### config.mk
export PLATFORM = asap7
export DESIGN_NAME = ltc2308_ctrl_flat
export DESIGN_NICKNAME = d
export VERILOG_FILES = /design/src/rtl/ltc2308_ctrl_if.sv /design/src/rtl/ltc2308_ctrl.sv /design/src/flat_wrapper.sv
export SDC_FILE = /design/constraint.sdc
export NUM_CORES = 1
export LEC_CHECK = 0
export ABC_CLOCK_PERIOD_IN_PS = 360
export BUFFER_PORTS_ARGS = -buffer_cell BUFx2_ASAP7_75t_R
export CORE_UTILIZATION = 55
export CORNER = TC
export DETAILED_ROUTE_END_ITERATION = 16
export PLACE_DENSITY = 0.88
export SETUP_SLACK_MARGIN = 30.0
export SYNTH_ARGS = -nofsm -noshare
export SYNTH_HDL_FRONTEND = slang
export SYNTH_SLANG_ARGS = --single-unit
### constraint.sdc
# times in ps, capacitances in fF
create_clock -name clk_50 -period 360 [get_ports clk_50]
set_clock_uncertainty 20 [all_clocks]
set_input_delay 0 -clock clk_50 [delete_from_list [all_inputs] [get_ports clk_50]]
set_output_delay 0 -clock clk_50 [all_outputs]
set_load 0.5 [all_outputs]
### src/rtl/ltc2308_ctrl_if.sv
// SPI pin bundle between the LTC2308 controller (master) and the ADC (slave).
interface ltc2308_ctrl_if;
    logic sck;
    logic cs;
    logic mosi;
    logic miso;

    modport master (output sck, output cs, output mosi, input miso);
    modport slave  (input sck, input cs, input mosi, output miso);
endinterface

### src/rtl/ltc2308_ctrl.sv
// Free-running LTC2308 SPI master: converts, shifts 12 result bits per frame while sending the
// next slot's config word, and keeps the latest result for each of three round-robin slots.
module ltc2308_ctrl #(
    parameter int CLK_DIV     = 2,
    parameter int CONV_CYCLES = 80,
    parameter int GAP_CYCLES  = 16
) (
    input  logic          clk_50,
    input  logic          reset,
    ltc2308_ctrl_if.master spi,
    input  logic          mode_in,
    output logic [11:0]   reading0,
    output logic [11:0]   reading1,
    output logic [11:0]   reading2
);
    localparam int PW = (2 * CLK_DIV > 1) ? $clog2(2 * CLK_DIV) : 1;

    typedef enum logic [1:0] {CONV, SHIFT, STORE, GAP} state_t;

    state_t        state, state_nxt;
    logic [15:0]   cnt, cnt_nxt;
    logic [PW-1:0] phase, phase_nxt;
    logic [3:0]    bit_idx, bit_nxt;

    logic          cs_d, sck_d, mosi_d, sample;
    logic [5:0]    cfg, cfg_sel;
    logic [11:0]   rx;
    logic [1:0]    slot, prev_slot;
    logic          prev_valid;
    logic          sck_q, cs_q, mosi_q;

    always_ff @(posedge clk_50) begin
        if (reset) begin
            state   <= CONV;
            cnt     <= '0;
            phase   <= '0;
            bit_idx <= '0;
        end else begin
            state   <= state_nxt;
            cnt     <= cnt_nxt;
            phase   <= phase_nxt;
            bit_idx <= bit_nxt;
        end
    end

    always_comb begin
        state_nxt = state;
        cnt_nxt   = cnt;
        phase_nxt = phase;
        bit_nxt   = bit_idx;
        case (state)
            CONV: begin
                if (cnt == 16'(CONV_CYCLES - 1)) begin
                    state_nxt = SHIFT;
                    cnt_nxt   = '0;
                    phase_nxt = '0;
                    bit_nxt   = '0;
                end else begin
                    cnt_nxt = cnt + 16'd1;
                end
            end
            SHIFT: begin
                if (phase == PW'(2 * CLK_DIV - 1)) begin
                    phase_nxt = '0;
                    if (bit_idx == 4'd11) state_nxt = STORE;
                    else                  bit_nxt   = bit_idx + 4'd1;
                end else begin
                    phase_nxt = phase + 1'b1;
                end
            end
            STORE: begin
                state_nxt = GAP;
                cnt_nxt   = '0;
            end
            GAP: begin
                if (cnt == 16'(GAP_CYCLES - 1)) begin
                    state_nxt = CONV;
                    cnt_nxt   = '0;
                end else begin
                    cnt_nxt = cnt + 16'd1;
                end
            end
            default: state_nxt = CONV;
        endcase
    end

    // Pins are registered, so they trail the state by one cycle; miso is taken on the
    // edge that launches sck high, which is the same edge that registers the rise.
    always_comb begin
        cs_d   = (state == CONV);
        sck_d  = (state == SHIFT) && (phase >= PW'(CLK_DIV));
        mosi_d = 1'b0;
        if (state == SHIFT && bit_idx < 4'd6) mosi_d = cfg[3'd5 - bit_idx[2:0]];
        sample = (state == SHIFT) && (phase == PW'(CLK_DIV));
    end

    always_comb begin
        cfg_sel = {2'b00, slot, 2'b10};
        if (mode_in) begin
            case (slot)
                2'd0:    cfg_sel = 6'b100010;
                2'd1:    cfg_sel = 6'b110010;
                default: cfg_sel = 6'b100110;
            endcase
        end
    end

    always_ff @(posedge clk_50) begin
        if (reset) begin
            sck_q      <= 1'b0;
            cs_q       <= 1'b0;
            mosi_q     <= 1'b0;
            cfg        <= '0;
            rx         <= '0;
            slot       <= '0;
            prev_slot  <= '0;
            prev_valid <= 1'b0;
            reading0   <= '0;
            reading1   <= '0;
            reading2   <= '0;
        end else begin
            sck_q  <= sck_d;
            cs_q   <= cs_d;
            mosi_q <= mosi_d;
            if (state == CONV && cnt == '0) cfg <= cfg_sel;
            if (sample) rx <= {rx[10:0], spi.miso};
            // The ADC answers one frame late, so rx belongs to the previous frame's slot.
            if (state == STORE) begin
                if (prev_valid) begin
                    case (prev_slot)
                        2'd0:    reading0 <= rx;
                        2'd1:    reading1 <= rx;
                        default: reading2 <= rx;
                    endcase
                end
                prev_slot  <= slot;
                prev_valid <= 1'b1;
                slot       <= (slot == 2'd2) ? 2'd0 : slot + 2'd1;
            end
        end
    end

    assign spi.sck  = sck_q;
    assign spi.cs   = cs_q;
    assign spi.mosi = mosi_q;
endmodule

### src/flat_wrapper.sv
// flat-port wrapper written by rule: the top's interface ports become plain ports
module ltc2308_ctrl_flat 
#(
    parameter int CLK_DIV     = 2,
    parameter int CONV_CYCLES = 80,
    parameter int GAP_CYCLES  = 16
)
  (clk_50, reset, mode_in, reading0, reading1, reading2, spi_sck, spi_cs, spi_mosi, spi_miso);
  ltc2308_ctrl_if spi_i ();
  input  logic clk_50;
  input  logic reset;
  input  logic mode_in;
  output logic [11:0] reading0;
  output logic [11:0] reading1;
  output logic [11:0] reading2;
  output wire logic [$bits(spi_i.sck)-1:0] spi_sck;
  output wire logic [$bits(spi_i.cs)-1:0] spi_cs;
  output wire logic [$bits(spi_i.mosi)-1:0] spi_mosi;
  input wire logic [$bits(spi_i.miso)-1:0] spi_miso;
  assign spi_sck = spi_i.sck;
  assign spi_cs = spi_i.cs;
  assign spi_mosi = spi_i.mosi;
  assign spi_i.miso = spi_miso;
  ltc2308_ctrl #(.CLK_DIV(CLK_DIV), .CONV_CYCLES(CONV_CYCLES), .GAP_CYCLES(GAP_CYCLES)) u_core (.clk_50(clk_50), .reset(reset), .spi(spi_i), .mode_in(mode_in), .reading0(reading0), .reading1(reading1), .reading2(reading2));
endmodule
After elaboration in Yosys (flattened, before gate mapping)
Index checks and enable logic that the tools add are counted.

Register bits after elaboration: 86. Input port bits: 4. Word-level logic and storage cells: 79.

$add $sub $neg: 5. Magnitude comparators: 3. Equality and inequality tests: 16. Muxes and demuxes: 20. Bitwise operators: 2. Reductions and logical operators: 18.

Operators with widths (count): 16-bit case mux with 3 select lines (1); 16-bit two-way mux (2); 16-bit by 1-bit adder with 16-bit output (second input constant) (1); 16-bit by 4-bit equality test with 1-bit output (second input constant) (1); 16-bit by 7-bit equality test with 1-bit output (second input constant) (1); 16-bit zero test (1); 2-bit two-way mux (7); 4-bit two-way mux (3); 2-bit equality test (second input constant) (5); 5-bit case mux with 2 select lines (1); 3-bit AND reduction (3); 2-bit case mux with 4 select lines (1); 4-bit case mux with 2 select lines (1); 4-bit AND reduction (2); 2-bit by 1-bit equality test with 1-bit output (second input constant) (3); 2-bit zero test (3); 6-bit two-way mux (1); 2-bit by 1-bit inequality test with 1-bit output (second input constant) (3); 2-bit by 1-bit adder with 2-bit output (second input constant) (2); 4-bit by 1-bit adder with 4-bit output (second input constant) (1); 4-bit equality test (second input constant) (1); 1-bit logical AND (4); 3-bit by 4-bit less-than comparator with 1-bit output (second input constant) (1); 4-bit by 3-bit less-than comparator with 1-bit output (second input constant) (1); 11 further kinds (14).

Depth between registers and ports, before layout
Gate-level depths: netlist (run 1).

Depth after elaboration: 4. Gate-level depth with buffers: 8.

Worst setup path after synthesis (run 1)
No wires, ideal clock.

Path kind: register to register. From: reg u_core.cnt[0]. To: reg u_core.cnt[14]. Setup time: 20.1 ps. Arrival time: 253.4 ps. Setup slack: 66.5 ps. Stages on the path, launching flop included: 7. Clock period less this slack: 293.5 ps. Cells stage by stage: DFFHQNx1 > BUFx6f > OR4x2 > AO211x2 > OR5x1 > NAND2x1 > AND3x2.

Cells in the longest elaborated chain, start to end: 3. Elaborated cells between the ends (all ways): 6.

Ends and longest elaborated chain: start: declaration (RTL line ltc2308_ctrl.sv:21) `logic [15:0] cnt, cnt_nxt;`; start signal: assignment (RTL line ltc2308_ctrl.sv:40) `cnt <= cnt_nxt;`; 16-bit by 1-bit adder with 16-bit output (tied with other cells) (RTL line ltc2308_ctrl.sv:59, ltc2308_ctrl.sv:80); 16-bit two-way mux, on equally long branches (RTL line ltc2308_ctrl.sv:76, ltc2308_ctrl.sv:53); 16-bit case mux with 3 select lines (*) (RTL line ltc2308_ctrl.sv:51) `case (state)`.

Every way passes the cells marked *; elsewhere a longest branch is shown, timed or not. A chain may end at the register's enable or synchronous reset.

Worst setup path after layout (run 1)
From: reg u_core.state[1]. To: reg u_core.cfg[4].

Cells in the longest elaborated chain, start to end: 2.

Ends and longest elaborated chain: start: declaration (RTL line ltc2308_ctrl.sv:20) `state_t state, state_nxt;`; start signal: assignment (RTL line ltc2308_ctrl.sv:39) `state <= state_nxt;`; 2-bit zero test (RTL line ltc2308_ctrl.sv:125) `if (state == CONV && cnt == '0) cfg <= cfg_sel;`; 1-bit logical AND (RTL line ltc2308_ctrl.sv:125); end signal: assignment (RTL line ltc2308_ctrl.sv:125); end: declaration (RTL line ltc2308_ctrl.sv:26) `logic [5:0] cfg, cfg_sel;`.

No other way between the ends.

==> results by group, run 1 <==
Clocking
  • Clock-pin slew on the worst setup and hold paths: 43 ps
  • Clock buffer depth: 2
  • CTS Hold Bufs: 15
  • Depth of the CTS H-tree: 3
  • Post-cts resize count: 0
  • CTS tree: done
  • Post-CTS setup buffer count: 0
  • Worst-Skew Late Latency: 70 ps
  • Num CTS Buffers: 9
  • Root buffer cell: BUFx2
  • Sink Count: 85

Die
  • Chip Height: 12.0 µm
  • Die Span X: 12.0 µm
  • Die area: 143 µm²
  • Core box area: 96.6 µm²
  • I/O Pins: 43
  • Cell row count: 36
  • Starting Density: 0.566

STA
  • Top achievable clock speed: 3.12 GHz
  • Period utilization: 0.892
  • PnR worst setup slack: 39.0 ps
  • RSZ-0062 raised after global routing: no
  • Setup TNS: 0 ps
  • Slew of the pin with the lowest slew margin: 120 ps
  • Final Max Tran Viols: 0
  • Hold_ws: 8.71 ps
  • Fin. Hold Viols: 0
  • Fin crit period: 321 ps
  • Final setup viols: 0
  • Normalized max-slew margin: 0.624

Routing
  • M4 routed WL: 79 µm
  • Via count: 3611
  • Vias per inst: 6.67
  • Routed wire length: 872 µm
  • Antenna Nets Post-Route: 0
  • Wire per inst: 1.61 µm
  • Violation count after the first detailed-routing iteration: 119
  • M3 wire length: 395 µm
  • Post-route DRC violation count: 0
  • Drt first pass iters: 4
  • M2 wire length: 358 µm

Synth
  • Synthesized area per cell: 0.130 µm²
  • Asr flop ratio synth: 0
  • Mapped Area: 54.7 µm²
  • Net count after synthesis: 424
  • Top post-synthesis cells by area: DFFHQNx1, NAND2x1, OA211x2
  • Synth area leader: DFFHQNx1
  • Most frequent cell after synthesis: DFFHQNx1
  • Commonest cells post-synth: DFFHQNx1, NAND2x1, INVx1
  • Unique masters post-synth: 31
  • Prevailing post-synth register cell: DFFHQNx1
  • Seq cells post-synth: 85
  • Top-area cell type share of the netlist area: 0.453
  • Syn Inst Count: 420
  • Register area share after synthesis: 0.453
  • Ys Warns: 1

Critical path
  • Startpoint class of the critical path: register
  • Worst Path Arrival: 358 ps
  • Kind of end point of the critical path: register
  • Worst Path Max Fanout: 12
  • Crit path required time: 397 ps
  • CP Class: register to register

Placed design
  • RePlAce Congestion: 0.545
  • Worst slack, placed: 51.2 ps
  • PortBufs: 42
  • DP Wirelength: 613 µm

Run status
  • Outcome: finished clean

Power and ir drop
  • Leakage: 61.4 nW
  • PD cells: 8060 nW/µm²
  • Worst vdd ir: 3.01 mV

Worst hold path
  • Worst hold path type: input pin to register

Global route
  • Global-route wire length before repair: 1460 µm
  • Pin count of the biggest net entering global routing: 57
  • Grt ovf: 0
  • Gr usage total: 0.0800
  • Vias in the first global route: 3322

Layout
  • Layout fillers: 484
  • Share of cells above drive strength 1: 0.365
  • Multi-input logic area: 24.5 µm²
  • Synthesis-to-finish area growth: 12.2%
  • Register area: 24.8 µm²
  • Ant. Diodes: 0
  • Post-layout util: 0.635
  • Layout net count: 468

Flow run
  • Max Cap Viol: 0
-- power breakdown --
| part | total, mW | internal (mW) | leakage [nW] | switching (mW) |
|---|---|---|---|---|
| clock network | 0.196 | 0.0933 | 2.67 | 0.103 |
| registers | 0.280 | 0.279 | 18.6 | 0.00175 |
| logic | 0.0175 | 0.00812 | 40.1 | 0.00934 |
-- registers in the layout, indices dropped and copies added (netlist names), 2 cells and up --
name,flops
u_core.reading2,12
u_core.prev_slot,2
u_core.cfg,5
u_core.reading1,12
u_core.reading0,12
u_core.rx,12
u_core.cnt,16
u_core.state,2
u_core.bit_idx,4
u_core.phase,2
u_core.slot,2
-- worst max-delay path, cell delays in order, from the launching register on --
cell and delay, ps:
DFFHQNx1 99, AND4x1 43, NAND3x1 13, OR3x1 58
OR3x1 42, AOI21x1 13, BUFx2 21
-- stage by stage --
step	power, mW	cell area (µm²)	std cells
after floorplan	0.308	54.7	420
after global placement	0.308	57.9	509
after detailed placement	0.309	57.9	509
after CTS	0.495	61.3	540
after global routing	0.505	61.3	541
final	0.494	61.3	541
-- metal layers --
layer	vias up	GRT usage	part of all wire
M6	0	0	0
M3	187	0.141	0.45
M7	-	0	0
M2	1901	0.189	0.41
M1	1487	-	-
M5	0	0.0369	0.044
M4	36	0.0296	0.091
-- placed cells by master, fill, tap and decap left out, drive strengths merged, types with 5 or more instances in the layout --
| cell | Yosys | layout |
|---|---|---|
| AND2 | 10 | 10 |
| OR3 | 14 | 14 |
| NOR2 | 6 | 6 |
| OA21 | 5 | 5 |
| DFFHQN | 85 | 85 |
| AO21 | 9 | 9 |
| OR4 | 8 | 8 |
| OA211 | 53 | 53 |
| BUF | 33 | 79 |
| AND3 | 21 | 21 |
| INV | 64 | 66 |
| NAND2 | 71 | 71 |
| AND4 | 11 | 11 |
-- cell type report --
cell class / instances / share of cell area
Clock inverter: 3 / 0.00879
Clock buffer: 13 / 0.0278
Tap cell: 72 / 0.0342
Timing Repair Buffer: 66 / 0.0803
Sequential cell: 85 / 0.404
Inverter: 64 / 0.0456
Multi-Input combinational cell: 238 / 0.399
-- kinds of logic (layout without fill, tap and decap cells) --
logic type / count (synthesis) / count (layout) / synth area share
compound gates: 84 / 84 / 0.180
xor+xnor: 4 / 4 / 0.0117
buf+inv: 97 / 146 / 0.0987
flops: 85 / 85 / 0.453
simple gates: 150 / 150 / 0.256
-- path summary, 6_finish.rpt --
kind	start	end	slack [ps]	cells after the start
worst max-delay path	u_core.state[1]	u_core.cfg[4]	39	6
worst min register to register	u_core.cfg[1]	u_core.cfg[1]	36	1
worst min-delay path	mode_in	u_core.cfg[5]	9	6
worst max register to register	u_core.state[1]	u_core.cfg[4]	39	6
No activity file was read; power rests on OpenSTA's default activity.
==> run 2, diff against run 1 <==
Settings changed: BUFFER_PORTS_ARGS -buffer_cell BUFx2_ASAP7_75t_R to unset, CTS_BUF_LIST set to BUFx2_ASAP7_75t_R BUFx4_ASAP7_75t_R BUFx8_ASAP7_75t_R, DONT_BUFFER_PORTS set to 1, PLACE_DENSITY 0.88 to 0.84.
==> results by group, run 2 (same netlist as run 1, synthesis figures left out) <==
Run status
  • Outcome: finished clean

Layout
  • Layout fillers: 477
  • Share of cells above drive strength 1: 0.307
  • Register area: 24.8 µm²
  • Finished Layout Cells: 502
  • Synthesis-to-finish area growth: 5.31%
  • Max reg flops: 16
  • Most frequent cells in the layout: DFFHQNx1, NAND2x1, INVx1, OA211x2, BUFx2
  • Ant. Diodes: 0
  • Layout net count: 430
  • Multi-input logic area: 24.5 µm²
  • Biggest register: u_core.cnt
  • Most common cell after layout, fill and taps aside: DFFHQNx1

Routing
  • M2 wire length: 345 µm
  • Antenna Nets Post-Route: 0
  • M4 routed WL: 91 µm
  • M3 wire length: 383 µm
  • Via count: 3461
  • Wire per inst: 1.69 µm
  • Violation count after the first detailed-routing iteration: 148
  • Post-route DRC violation count: 0
  • Drt first pass iters: 4
  • Routed wire length: 850 µm
  • Vias per inst: 6.89

Clocking
  • Clock buffer depth: 2
  • Worst-Skew Late Latency: 68 ps
  • Post-cts resize count: 0
  • Num CTS Buffers: 9
  • CTS Hold Bufs: 20
  • CTS tree: done
  • Post-CTS setup buffer count: 0
  • Depth of the CTS H-tree: 3
  • Root buffer cell: BUFx2
  • Clock-pin slew on the worst setup and hold paths: 40 ps
  • Sink Count: 85

Critical path
  • Kind of end point of the critical path: register
  • CP Class: register to register
  • Critical-path cell list: INVx1 > AND2x4 > AND4x1 > BUFx3 > NAND2x1 > OA211x2
  • Worst Path Arrival: 361 ps
  • Flop-to-flop setup slack: 45 ps
  • CP max stage cell: DFFHQNx1
  • Crit path required time: 406 ps
  • Crit-path leading delay family: flip-flops
  • Worst Path Buf+Inv: 2
  • Worst Path Max Fanout: 24
  • Startpoint class of the critical path: register
  • Crit path largest cell delay: 92 ps

STA
  • RSZ-0062 raised after global routing: no
  • Fin. Hold Viols: 0
  • Normalized max-slew margin: 0.621
  • Period utilization: 0.874
  • Final setup viols: 0
  • Setup TNS: 0 ps
  • Top achievable clock speed: 3.18 GHz
  • Final Max Tran Viols: 0
  • Hold_ws: 3.30 ps
  • Fin crit period: 315 ps
  • Slew of the pin with the lowest slew margin: 121 ps

Power and ir drop
  • Worst vdd ir: 3.64 mV
  • Leakage: 54.9 nW
  • PD cells: 7560 nW/µm²

Die
  • Die area: 143 µm²
  • I/O Pins: 43
  • Die Span X: 12.0 µm
  • Chip Height: 12.0 µm
  • Starting Density: 0.566
  • Core box area: 96.6 µm²
  • Cell row count: 36

Placed design
  • Placed Cells: 467
  • RePlAce Congestion: 0.546
  • PortBufs: 0
  • DP Wirelength: 596 µm

Flow run
  • Max Cap Viol: 0

Global route
  • Pin count of the biggest net entering global routing: 45
  • Vias in the first global route: 3150
  • Grt ovf: 0
  • Global-route wire length before repair: 1400 µm
  • Gr usage total: 0.0764

Worst hold path
  • Worst hold path type: input pin to register
run 2: final timing paths:
| kind | startpoint | endpoint | cells past startpoint |
|---|---|---|---|
| max | u_core.state[1] | u_core.reading0[10] | 6 |
| min | reset | u_core.cfg[3] | 6 |
| max reg2reg | u_core.state[1] | u_core.reading0[10] | 6 |
| min reg2reg | u_core.bit_idx[3] | u_core.spi.mosi | 1 |
run 2: tightest hold or removal path: stages:
cell,delay [ps]
BUFx2,13
BUFx2,16
BUFx2,15
BUFx2,20
BUFx2,33
AOI21x1,12
run 2: power by group:
| group | total (mW) | internal (mW) | switching, mW |
|---|---|---|---|
| combinational | 0.0180 | 0.00854 | 0.00944 |
| sequential | 0.281 | 0.279 | 0.00166 |
| clock | 0.136 | 0.0440 | 0.0924 |
| total | 0.435 | 0.331 | 0.104 |
run 2: final cells by class:
type,instances,area share
Timing Repair Buffer,28,0.0375
Tap cell,72,0.0365
Sequential cell,85,0.431
Inverter,64,0.0486
Clock buffer,12,0.0170
Multi-Input combinational cell,238,0.425
Clock inverter,3,0.00456
run 2: metrics by stage:
stage,power [mW],utilization,worst slack (ps),instance area [µm²]
global placement,0.307,0.568,59.6,54.9
floorplan,0.308,-,66.5,54.7
global route,0.445,0.596,35.7,57.6
finish,0.435,0.596,45.5,57.6
detailed placement,0.307,0.568,55.4,54.9
CTS,0.436,0.596,49.1,57.6
run 2: metal layers:
metal / vias up / GRT usage / part of all wire
M1: 1410 / - / -
M2: 1823 / 0.183 / 0.41
M3: 184 / 0.138 / 0.45
M4: 44 / 0.0290 / 0.11
M5: 0 / 0.0271 / 0.034
M6: 0 / 0 / 0
M7: - / 0 / 0
